**src/rtl/encoder_8x3_scan.sv**
```systemverilog
// Sequential 8-to-3 priority encoder that latches requests and emits their indices, highest first, one per accepted handshake.
// Latency: one cycle from req_load to idx_valid when idle; backpressure: idx_out and idx_valid hold while idx_ready is low.
module encoder_8x3_scan #(
    parameter int N_IN  = 8,
    parameter int IDX_W = 3
) (
    input  logic             clk,
    input  logic             rst,
    input  logic [N_IN-1:0]  req_in,
    input  logic             req_load,
    output logic [IDX_W-1:0] idx_out,
    output logic             idx_valid,
    input  logic             idx_ready,
    output logic             busy,
    output logic             ovr,
    input  logic             ovr_clr
);

    typedef enum logic {
        IDLE  = 1'b0,
        OFFER = 1'b1
    } state_t;

    state_t           state;
    state_t           state_next;
    logic [N_IN-1:0]  pend;
    logic [N_IN-1:0]  pend_next;
    logic [N_IN-1:0]  served;
    logic [N_IN-1:0]  load;
    logic [IDX_W-1:0] idx_next;
    logic             ovr_next;
    logic             transfer;

    // Index of the highest set bit; an empty vector maps to index 0.
    function automatic logic [IDX_W-1:0] prio(input logic [N_IN-1:0] v);
        logic [IDX_W-1:0] p;
        p = '0;
        for (int i = 0; i < N_IN; i++) begin
            if (v[i]) begin
                p = IDX_W'(i);
            end
        end
        return p;
    endfunction

    assign idx_valid = (state == OFFER);
    assign transfer  = idx_valid & idx_ready;
    assign busy      = |pend;

    always_comb begin
        served = '0;
        if (transfer) begin
            served[idx_out] = 1'b1;
        end
        load      = req_load ? req_in : '0;
        pend_next = (pend & ~served) | load;
    end

    // A bit that is reloaded in the same edge it is served is not a lost request.
    always_comb begin
        ovr_next = ovr;
        if (|(load & pend & ~served)) begin
            ovr_next = 1'b1;
        end else if (ovr_clr) begin
            ovr_next = 1'b0;
        end
    end

    always_comb begin
        state_next = state;
        idx_next   = idx_out;
        case (state)
            IDLE: begin
                if (|pend_next) begin
                    state_next = OFFER;
                    idx_next   = prio(pend_next);
                end
            end
            OFFER: begin
                if (idx_ready) begin
                    if (|pend_next) begin
                        idx_next = prio(pend_next);
                    end else begin
                        state_next = IDLE;
                    end
                end
            end
            default: begin
                state_next = IDLE;
            end
        endcase
    end

    always_ff @(posedge clk or posedge rst) begin
        if (rst) begin
            state   <= IDLE;
            pend    <= '0;
            idx_out <= '0;
            ovr     <= 1'b0;
        end else begin
            state   <= state_next;
            pend    <= pend_next;
            idx_out <= idx_next;
            ovr     <= ovr_next;
        end
    end

endmodule

```
**config.mk**
```make
export PLATFORM = asap7
export DESIGN_NAME = encoder_8x3_scan
export DESIGN_NICKNAME = d
export VERILOG_FILES = /design/src/rtl/encoder_8x3_scan.sv
export SDC_FILE = /design/constraint.sdc
export NUM_CORES = 1
export LEC_CHECK = 0
export BUFFER_PORTS_ARGS = -buffer_cell BUFx2_ASAP7_75t_R
export CAP_MARGIN = 30
export CORE_UTILIZATION = 56
export CORNER = BC
export CTS_BUF_LIST = BUFx8_ASAP7_75t_R
export DETAILED_ROUTE_END_ITERATION = 10
export GPL_TIMING_DRIVEN = 1
export PLACE_DENSITY = 0.91
export SYNTH_ARGS = -nofsm -noshare
export SYNTH_HDL_FRONTEND = slang
export SYNTH_SLANG_ARGS = --single-unit
```
**constraint.sdc**
```tcl
# times in ps, capacitances in fF
create_clock -name clk -period 290 [get_ports clk]
set_input_delay 58 -clock clk [delete_from_list [all_inputs] [get_ports clk]]
set_output_delay 58 -clock clk [all_outputs]
set_load 2 [all_outputs]
```
-- After elaboration in Yosys (flattened, before gate mapping)
Cells that the tools add are included.
- order comparisons: 2
- equality and inequality tests: 1
- multiplexer cells: 19
- bitwise operators: 7
- reduce and logical (&&, ||, !) cells: 5
- operators with widths (cell ; number):
    $and 8x8->8 ; 3
    $mux 3 ; 8
    $reduce_or 8->1 ; 3
    $mux 8 ; 2
    $not 8->8 ; 1
    $or 8x8->8 ; 1
    $mux 1 ; 6
    $pmux 3 s2 ; 1
    $lt 3x4->1 const B ; 1
    $demux 1 s3 ; 1
    $ge 3x1->1 const B ; 1
    $ne 2x2->1 const B ; 1
    $pmux 1 s2 ; 1
    $reduce_bool 2->1 ; 1
    $and 1x1->1 ; 1
    $logic_and 1x1->1 ; 1
    $not 1->1 ; 1
- input port bits: 13
- register bits: 13
- output and inout bits: 6

-- Longest topological paths before layout
Gate-level depths: netlist of the first run.
- word-level depth: 18
- gate-level depth with buffers: 9
- gate-level depth less buffers: 7

-- Least setup slack after synthesis of the first run
OpenSTA, ideal clock, no wires.
- path kind: flip-flop to flip-flop
- start point: reg state (netlist: idx_valid)
- end point: reg idx_out[2]
- cell stages (with the launch flop): 9
- required time: 274.2 ps
- buffers on the path: 1
- setup slack: 77.9 ps
- data arrival time: 196.3 ps
- setup time: 15.8 ps
- cells stage by stage: DFFASRHQNx1 INVx4 AND3x1 BUFx6f OA211x2 AND4x2 AO32x2 INVx2 OAI22x1
- cells in the longest elaborated chain, start to end: 13
- elaborated cells between the ends (all ways): 16
- RTL lines (what ; RTL line ; RTL):
    start, declared ; 24 ; state_t state;
    start signal, assigned ; 101 ; state <= state_next;
    $and 1x1->1 ; 47 ; assign transfer = idx_valid & idx_ready;
    $mux 8 ; 52 ; if (transfer) begin
    $not 8->8 ; 56 ; pend_next = (pend & ~served) | load;
    $and 8x8->8 ; 56 ;
    $or 8x8->8 ; 56 ;
    $mux 3 (5 in series) ; 39 ; if (v[i]) begin
    $mux 3 ; 74, 81 ;
    $mux 3 ; 80 ; if (idx_ready) begin
    $pmux 3 s2 ; 72 ; case (state)
    end signal, assigned ; 103 ; idx_out <= idx_next;
    end, declared ; 11 ; output logic [IDX_W-1:0] idx_out,
Parallel ways exist; a longest one is shown, timed or not. The select of a mux whose other input is x is not followed.
A chain may end at the register's enable or synchronous reset.

-- Worst setup path after layout of the first run
Same ends and word-level chain as after synthesis.

==> run summary, run 1 <==
The run finished with clean final reports. The HPWL after detailed placement is about 190 µm. The largest net degree at the start of global routing is 15.

The source-to-sink clock delay at the later pin of the worst-skew pair came out at 33 ps. The post-route standard cell area excluding fillers is 15.4 µm². The total global routing track utilization is under 10%. The maximum resistive drop on vdd is 5.17 mV.

The number of input and output port buffers inserted is 18. Once placement finished, the instance area stood at 14.8 µm². The post-synthesis sequential area ratio came out at approximately 40%. The core region is 21.3 µm². Leaving out fill and tap cells, the most frequent cells in the layout are BUFx2, INVx1, DFFASRHQNx1, TIEHIx1, AO21x1. STA classifies the critical path startpoint as a flop.

The critical path is of the reg2reg type. The number of routed nets with antenna violations came out at 0. The relative max-transition margin is 75.4%. The global-route wire length before repair came out at 371 µm. The total clock sinks is 13. The endpoint required time on the critical path came out at approximately 300 ps. The layout net count is 135. The classification of the worst-slack hold path is in2reg. Walking the worst path, the cells encountered are INVx4 -> AND3x1 -> OA211x2 -> AND4x2 -> AO32x2 -> INVx2 -> OAI22x1. The highest net fanout along the worst path came out at 7. The count of hold buffers inserted by post-cts repair is 0.

The number of design rule violations left after detail routing came out at 0. TritonCTS built the clock tree. The final antenna diode count came out at 0. The total count of max-transition violations in the final report came out at 0. Clock tree synthesis inserted a total of 3 buffers. Power comes to 0.223 mW.

The leading cell type in the layout, fill and taps excluded is BUFx2. The least setup slack across all paths after layout is ~62 ps. The xor and xnor fraction of the mapped netlist area came out at 0%. Setup repair after global routing left no endpoint under its margin. The clock transition time at the flip-flop clock pins of the worst setup and hold paths came out at about 8.8 ps.

The power per unit of standard cell area came out at 14,500 nW/µm². The floorplan step set the die width to 6.70 µm. The maximum buffer depth of the clock tree is 2. The number of failing hold endpoints at the final stage was 0.

The post-synth design cell area is around 12 µm². In the final layout, the multi-input gates occupy between 6 and 7 µm². The via count of the first global-routing pass was 900. The total number of H-tree levels came out at 1. By area, the combinational part of the netlist is dominated by compound AO/OA/AOI/OAI gates. Summing all flip-flop and latch instances after layout gives 4.93 µm². The iteration-0 DRC count of the detailed router is 32.

The number of vias after detailed routing is 968. The average detailed-routed wire length per instance is 1.45 µm. The tool flagged a number of max-cap violations equal to 0.

The row count is 17. Wires add up to 225 µm. Post-CTS timing repair inserted 0 buffers for setup. The distinct cell type count after synthesis came out at 27.

The post-cts gate resize count is 0. The vias per cell is 6.25. Summing the areas of all compound-gate instances in the mapped netlist gives 36.6% of the synthesized area. OpenSTA, run right after detailed placement, puts the worst setup slack at 54.4 ps. The fraction of the core area covered by cells at the end of the flow is between 70% and 80%.

The area of the die is around 45 µm². The ratio of cells with drive above 1 in the final layout came out at 31.4%. The slew at the pin closest to its max-slew limit came out at 78.8 ps.

The post-synthesis sequential element count came out at 13. The final-layout fill cell count is 117. The number of buffers and inverters on the critical path is 2. The number of warnings issued by yosys came out at 1. The vertical extent of the die came out at between 6 and 7 µm. The final setup violation count came out at 0. The kind of cell adding the most delay to the critical path is compound AO/OA/AOI/OAI gates.

The maximum clock frequency is 4390 MHz. The detailed-routing iteration count for the pre-antenna-repair pass is 2. Once the floorplan was initialized, standard cells occupied 58.0% of the core.

The total negative slack for setup checks is 0 ps. The data arrival time of the critical path came out at around 250 ps. The mean post-synth cell area came out at between 0.1 and 0.15 µm². STA classifies the critical path endpoint as a flop. The largest stage delay on the critical path came out at 55 ps. The I/O pin total came out at 19.

The layout-stage area growth over the synthesis result came out at 24.4%. The number of standard cells after synthesis is 91. For this run the aggregate overflow at the end of global routing stands at 0. The routability congestion estimate came out at 0.484. The area share of fa/ha/maj cells after synthesis came out at 0%. For this design the static power due to leakage is 7.77 nW. After layout, the minimum clock period comes to 228 ps.

The root buffer cell chosen for the clock tree is BUFx8. The clock arrives with 1.22 ps of skew. The simple-gate area share of the yosys netlist is 14.3%. The largest individual stage delay along the critical path comes from the cell DFFASRHQNx1.

The share of the clock period used by the worst path is 78.6%.
[per-layer routing]
layer	GRT usage [%]	up-vias	wire length, µm
M1	-	368	-
M4	2.14	17	25
M3	12.7	76	106
M2	14.7	507	78
M5	3.68	0	14
M7	0	-	0
M6	0	0	0
[final cells by class]
class                           count  area share, %
Clock buffer                        3           3.41
Clock inverter                      1          0.284
Inverter                           15           4.74
Multi-Input combinational cell     58           40.9
Sequential cell                    13           32.0
Tap cell                           34           6.45
Tie cell                           13           3.70
Timing Repair Buffer               18           8.53
[synthesized netlist by cell type (all sizes together)]
cell | number | area, µm²
AOI21 | 10 | 1.17
AND4 | 2 | 0.219
NAND2 | 2 | 0.175
AO22 | 2 | 0.262
OA21 | 5 | 0.510
AO21 | 12 | 1.05
AO221 | 3 | 0.437
NOR2 | 3 | 0.262
OAI22 | 1 | 0.146
NOR3 | 2 | 0.321
DFFASRHQN | 13 | 4.93
AND3 | 3 | 0.262
OAI21 | 3 | 0.350
OA211 | 3 | 0.350
AND5 | 1 | 0.117
AND2 | 4 | 0.408
TIEHI | 1 | 0.0437
AO32 | 2 | 0.248
BUF | 4 | 0.379
INV | 15 | 0.729
[worst paths after layout]
| path | from | end | slack (ps) | cells past startpoint |
|---|---|---|---|---|
| worst min-delay path | idx_ready | idx_valid | 37 | 2 |
| worst min register to register | idx_out[2] | idx_out[2] | 47 | 1 |
| min in group asynchronous | rst | idx_valid | 42 | 2 |
| max in group asynchronous | rst | pend[0] | 234 | 2 |
| worst max-delay path | idx_valid | idx_out[2] | 62 | 7 |
| worst max register to register | idx_valid | idx_out[2] | 62 | 7 |
[state kept, by name (all words and copies together) (netlist names)]
name and cells:
pend 8, idx_out 3, idx_valid 1, ovr 1
[logic make-up after synthesis]
kind of cell / Yosys count
DFF: 13
other: 1
AOI/OAI and AO/OA: 41
buffers and inverters: 19
and+or+nand+nor: 17
[report_power, final]
| part | leakage (nW) | internal (mW) | total [mW] | switching, mW |
|---|---|---|---|---|
| clock network | 0.473 | 0.0475 | 0.0706 | 0.0231 |
| registers | 1.66 | 0.0747 | 0.0857 | 0.0110 |
| logic | 5.64 | 0.0298 | 0.0668 | 0.0369 |
[stage by stage]
step                      instances  hold WS [ps]
after detailed placement        151          47.2
after global placement          151          45.7
after floorplan                 103          43.1
after global routing            155          38.3
after CTS                       155          36.6
final                           155          36.8
Power figures use the tool's default switching activity.
==> run 2, diff against run 1 <==
clock period = 230 ps   (was 290 ps; I/O delays follow)
==> run summary, run 2 (synthesis results as in run 1) <==
The final setup violation count is 0. In the final layout, the share of cells above drive strength 1 is 32.5%. The top cell types in the final layout, fill and taps aside, are BUFx2, INVx1, DFFASRHQNx1, TIEHIx1, AO21x1. Dividing total power by cell area gives a power density of 18,300 nW/µm². CTS placed an instance of BUFx8 at the clock tree root.

From left edge to right edge, the die measures 6.70 µm. The routability congestion estimate came out at 0.539. The largest individual stage delay along the critical path comes from the cell DFFASRHQNx1. During placement, the flow inserted port buffers numbering 18.

The post-placement cell area is about 15 µm². The analysis attributes to cell leakage a power of a little under 8 nW. The sum of routed wire segments on M2 came out at 71 µm. The maximum clock frequency is 4470 MHz.

Of all nets on the critical path, the largest fanout is 6. Traced cell by cell, the critical path runs through INVx4 -> AND3x1 -> OA211x2 -> AND4x2 -> AO32x2 -> INVx2 -> OAI22x1. The largest stage delay on the critical path is 56 ps. The critical path contains buffers and inverters numbering 2 combined. The number of buffers inserted to repair setup after CTS came out at 0. From bottom edge to top edge, the die measures 6.70 µm. The slew at the pin closest to its max-slew limit is ~80 ps. The row count is 17. The data arrival time of the critical path came out at 242 ps. The average detailed-routed wire length per instance came out at 1.59 µm. In this run the critical register-to-register path is captured at idx_out[2].

Across the routed clock network, the largest skew measured is around 0.9 ps. The vias per cell came out at 6.36. The final layout contains routed wiring with a total length of approximately 250 µm.

The sort of element at the end of the critical path is a flop. Buffers inserted to repair hold after CTS numbered 0. The I/O pin total is 19. The leading cell type in the layout, fill and taps excluded is BUFx2. For hold timing, the worst endpoint is idx_valid. The layout-stage area growth over the synthesis result is 25.8%. The startpoint-to-endpoint class of the critical path is reg2reg. In this run the critical register-to-register path is launched from idx_valid.

The HPWL after detailed placement is 199 µm. The tool flagged a number of max-cap violations equal to 0. The total clock sinks is 13. In the final design database the tool counted roughly 140 nets. The classification of the worst-slack hold path is in2reg. The post-cts gate resize count is 0. The final-layout worst hold slack came out at 25.0 ps. Setup repair after global routing left no endpoint under its margin. In this design, the largest share of critical-path delay is due to compound AO/OA/AOI/OAI gates. The core outline area is between 20 and 25 µm². Prior to clock tree synthesis, the placed netlist has a worst setup slack of 10.3 ps. The via count of the first global-routing pass was 945. The share of the clock period used by the worst path is 97.2%. The total count of max-transition violations in the final report is 0. The detailed-routing iteration count for the pre-antenna-repair pass came out at 3.

The largest registers in the layout are pend: 8 flops, idx_out: 3 flops. The maximum buffer depth of the clock tree came out at 2. The iteration-0 DRC count of the detailed router is 10. The largest net degree at the start of global routing came out at 14.

The number of design rule violations left after detail routing is 0. The flow ran to the end, and the final reports show no timing, DRC or antenna violations. The endpoint required time on the critical path came out at 248 ps. Setup slack on the critical path of the routed design comes to ~6.5 ps. Global routing consumed, over all layers together, about 7.5% of the routing resources.

The post-route standard cell area excluding fillers came out at approximately 16 µm². The clock transition time at the flip-flop clock pins of the worst setup and hold paths is 9 ps. The top register by number of flip-flops is pend.

The area of the die came out at 44.9 µm². The relative max-transition margin came out at 75.3%. The flip-flop count of the largest register after layout is 8. The total number of H-tree levels came out at 1. The final antenna diode count came out at 0. The initial utilization of the core area, before any placement, comes to 58.0%.

The TritonCTS clock tree is built. Across all layers, the routed design uses approximately 1,000 vias. The number of instances on the worst hold path came out at 2.

The total negative slack for setup checks came out at 0 ps. The source-to-sink clock delay at the later pin of the worst-skew pair is 33 ps. Buffers inserted during clock tree synthesis total 3. The clock period minus final worst setup slack is around 220 ps. Summed over all nets, wire length on M3 after detailed routing comes to 135 µm. The routed wire length on M4 is 29 µm.

The cell depth of the worst flop-to-flop path came out at 7. The count of nets left with antenna violations once routing finished came out at 0. The worst setup path is launched from a flop. The total congestion overflow came out at 0. The worst register-to-register path has a setup slack of 6 ps. The layout has 120 filler cells.

The number of failing hold endpoints at the final stage came to 0. The startpoint of the lowest-slack hold path is idx_ready. IR analysis of the VDD net gives a maximum drop of 6.02 mV. The global-route wire length before repair came out at between 400 and 500 µm.
==> run 2: cell types whose count changed in the layout (fill, tap and decap cells not counted) <==
| cell | delta |
|---|---|
| BUFx3 | +2 |
==> run 2: metrics by stage <==
stage	power (mW)	instances	utilization, %
final	0.285	157	73.0
after global routing	0.293	157	73.0
after CTS	0.285	157	73.0
after detailed placement	0.196	153	70.3
after global placement	0.194	153	70.3
after floorplan	0.180	103	-
==> run 2: where the power goes <==
group	total [mW]	switching, mW	internal (mW)	leakage (nW)
Sequential	0.108	0.0138	0.0942	1.66
Clock	0.0894	0.0295	0.0599	0.473
Combinational	0.0875	0.0483	0.0392	5.78
==> run 2: worst max path at each step <==
stage          slack (ps)    endpoint  cells after the start  startpoint
6_report                6  idx_out[2]                      7   idx_valid
5_1_grt                 3  idx_out[2]                      7   idx_valid
4_1_cts                 9  idx_out[2]                      7   idx_valid
3_5_place_dp           10  idx_out[2]                      7   idx_valid
3_3_place_gp           16  idx_out[2]                      7   idx_valid
2_1_floorplan          18  idx_out[2]                      8   idx_valid
==> run 2: area by class of cell <==
type	count	area [µm²]	area share [%]
multi-input cells	58	6.28	40.4
flip-flops and latches	13	4.93	31.7
repair buffers	20	1.49	9.56
well taps	34	0.991	6.37
inverters	15	0.729	4.69
tie cells	13	0.569	3.66
clock buffers	3	0.525	3.37
clock inverters	1	0.0437	0.281
==> run 2: layer usage <==
metal	share of wire, %	vias up	GRT usage (%)
M7	0	-	0
M6	0	0	0
M5	5.2	0	3.38
M4	12	16	2.53
M3	54	77	16.7
M2	29	534	13.7
M1	-	372	-
==> run 3, diff against run 2 <==
CORE_UTILIZATION = 61   (was 56)
PLACE_DENSITY = 0.95   (was 0.91)
clock period = 290 ps   (was 230 ps; I/O delays follow)
==> run summary, run 3 (synthesis results as in run 1) <==
The detailed-routing iteration count for the pre-antenna-repair pass is 2. The layout-stage area growth over the synthesis result came out at 23.9%. The number of routed nets with antenna violations is 0. The run finished with clean final reports. During placement, the flow inserted port buffers numbering 18. The maximum buffer depth of the clock tree is 2. The register with the most flip-flops in the layout has 8 of them. The final layout contains routed wiring with a total length of 237 µm. After detailed routing, the average wire length per cell comes to 1.55 µm. The layout net count came out at 135. The first global-routing pass estimated around 380 µm of wire.

The post-route standard cell area excluding fillers came out at about 15 µm². The post-placement cell area is between 10 and 15 µm². The area of the die is 42.3 µm². Setup slack closes at 61.2 ps.

The tree built by TritonCTS fans out to 13 sinks. The worst pin sits at a relative slew slack of 75.5%. The pre-CTS worst setup slack is 54.9 ps. The worst clock skew is 0.965 ps. Max-cap violations in this run came to 0.

The total power of the final layout came out at about 0.22 mW. The static leakage is 7.77 nW. Setup repair after global routing left no endpoint under its margin. Of all nets on the critical path, the largest fanout is 7.

STA puts the critical path data arrival time at approximately 250 ps. Walking the worst path, the cells encountered are INVx4 -> AND3x1 -> OA211x2 -> AND4x2 -> AO32x2 -> INVx2 -> OAI22x1. The total count of max-transition violations in the final report was 0. On the worst path, the slowest cell contributes a delay of 55 ps. The total stage count of the critical path came out at 7.

After detailed routing, the number of remaining DRC violations is 0. The final antenna diode count is 0. The ratio of cells with drive above 1 in the final layout came out at 31.4%. The leading cell type in the layout, fill and taps excluded is BUFx2. The row count is 16.

The source-to-sink clock delay at the later pin of the worst-skew pair is approximately 33 ps. The HPWL after detailed placement is approximately 190 µm. Global routing finished with a remaining overflow of 0.

19 I/O pins were placed. The root buffer cell chosen for the clock tree is BUFx8. At the end of routability-driven placement, the weighted congestion stood at approximately 0.50.

The instance count after placement with tap cells included came out at ~150. The vertical extent of the die is 6.50 µm. The endpoint required time on the critical path is 309 ps.

Based on the critical path, the design can be clocked at up to 4370 MHz. The number of buffers inserted to repair setup after CTS is 0. The total negative slack for setup checks came out at 0 ps. Across the VDD grid, the largest voltage drop is between 4 and 5 mV. The number of instances on the worst hold path came out at 2.

The critical path launch point type is a flop. The clock transition time at the flip-flop clock pins of the worst setup and hold paths is 9 ps. The count of hold buffers inserted by post-cts repair came out at 0. The first routing iteration left 20 violations. For this run, the total global-route usage over all layers was measured as 7.27%. The final setup violation count is 0.

Counting flops per register, the top entry is pend. The largest registers in the layout are pend: 8 flops, idx_out: 3 flops. The power per unit of standard cell area came out at 14,600 nW/µm². The share of the clock period used by the worst path came out at 78.9%. The slowest stage of the critical path belongs to the cell DFFASRHQNx1. The startpoint-to-endpoint class of the critical path is reg2reg.

The slew at the pin closest to its max-slew limit is 78.3 ps. The total number of H-tree levels came out at 1. After the flow finishes, the layout carries non-filler instances totaling 153.

The post-cts gate resize count is 0. The core outline area came out at between 15 and 20 µm². The number of clock buffers added by TritonCTS is 3. Broken down by cell family, the worst path's largest delay share belongs to compound AO/OA/AOI/OAI gates.

Entering global routing, the biggest net connects 15 pins. Leaving out fill and tap cells, the most frequent cells in the layout are BUFx2, INVx1, DFFASRHQNx1, TIEHIx1, AO21x1. The number of buffers and inverters on the critical path came out at 2. TritonCTS built the clock tree. The via count of the first global-routing pass is about 900.

The cell depth of the worst flop-to-flop path is 7. The worst setup path is captured at a flop. The vias per cell came out at 6.54.

The die width came out at about 6.5 µm. The number of failing hold endpoints at the final stage is 0. The clock period minus final worst setup slack came out at roughly 230 ps. The number of vias after detailed routing is 1,000.

The effective utilization at floorplan is 64.6%. The tightest min-delay check is of the in2reg type.
## run 3: changes by cell type in the layout (fill, tap and decap cells not counted)
cell and delta:
BUFx3 -2
## run 3: path summary, 6_finish.rpt
| kind | slack [ps] | startpoint | end |
|---|---|---|---|
| worst max-delay path | 61 | idx_valid | idx_out[2] |
| worst min-delay path | 36 | idx_ready | idx_valid |
| worst max register to register | 61 | idx_valid | idx_out[2] |
| worst min register to register | 46 | idx_out[2] | idx_out[2] |
| max in group asynchronous | 235 | rst | ovr |
| min in group asynchronous | 42 | rst | idx_valid |
## run 3: layout make-up
type,instances,area (µm²)
Multi-Input combinational cell,58,6.28
Clock buffer,3,0.525
Tap cell,32,0.933
Tie cell,13,0.569
Clock inverter,1,0.0437
Timing Repair Buffer,18,1.31
Fill cell,91,3.81
Sequential cell,13,4.93
Inverter,15,0.729
## run 3: routing by layer
metal / wire length (µm) / global-route usage (%) / part of all wire [%]
M7: 0 / 0 / 0
M6: 0 / 0 / 0
M5: 14 / 3.69 / 5.9
M3: 117 / 14.4 / 49
M2: 80 / 15.5 / 34
M4: 24 / 2.20 / 10
## run 3: stage by stage
step / hold WS, ps / utilization, %
after floorplan: 43.1 / -
after global placement: 45.5 / 77.1
after detailed placement: 45.2 / 77.1
after CTS: 36.6 / 80.1
after global routing: 37.0 / 80.1
final: 36.1 / 80.1
## run 3: worst reg2reg max path: stages, from the launching register on
cell	delay (ps)
DFFASRHQNx1	55
INVx4	11
AND3x1	38
OA211x2	30
AND4x2	31
AO32x2	29
INVx2	10
OAI22x1	11
## run 3: power breakdown
part           internal (mW)  switching, mW
registers             0.0747         0.0108
logic                 0.0298         0.0373
clock network         0.0475         0.0240
total                  0.152         0.0721
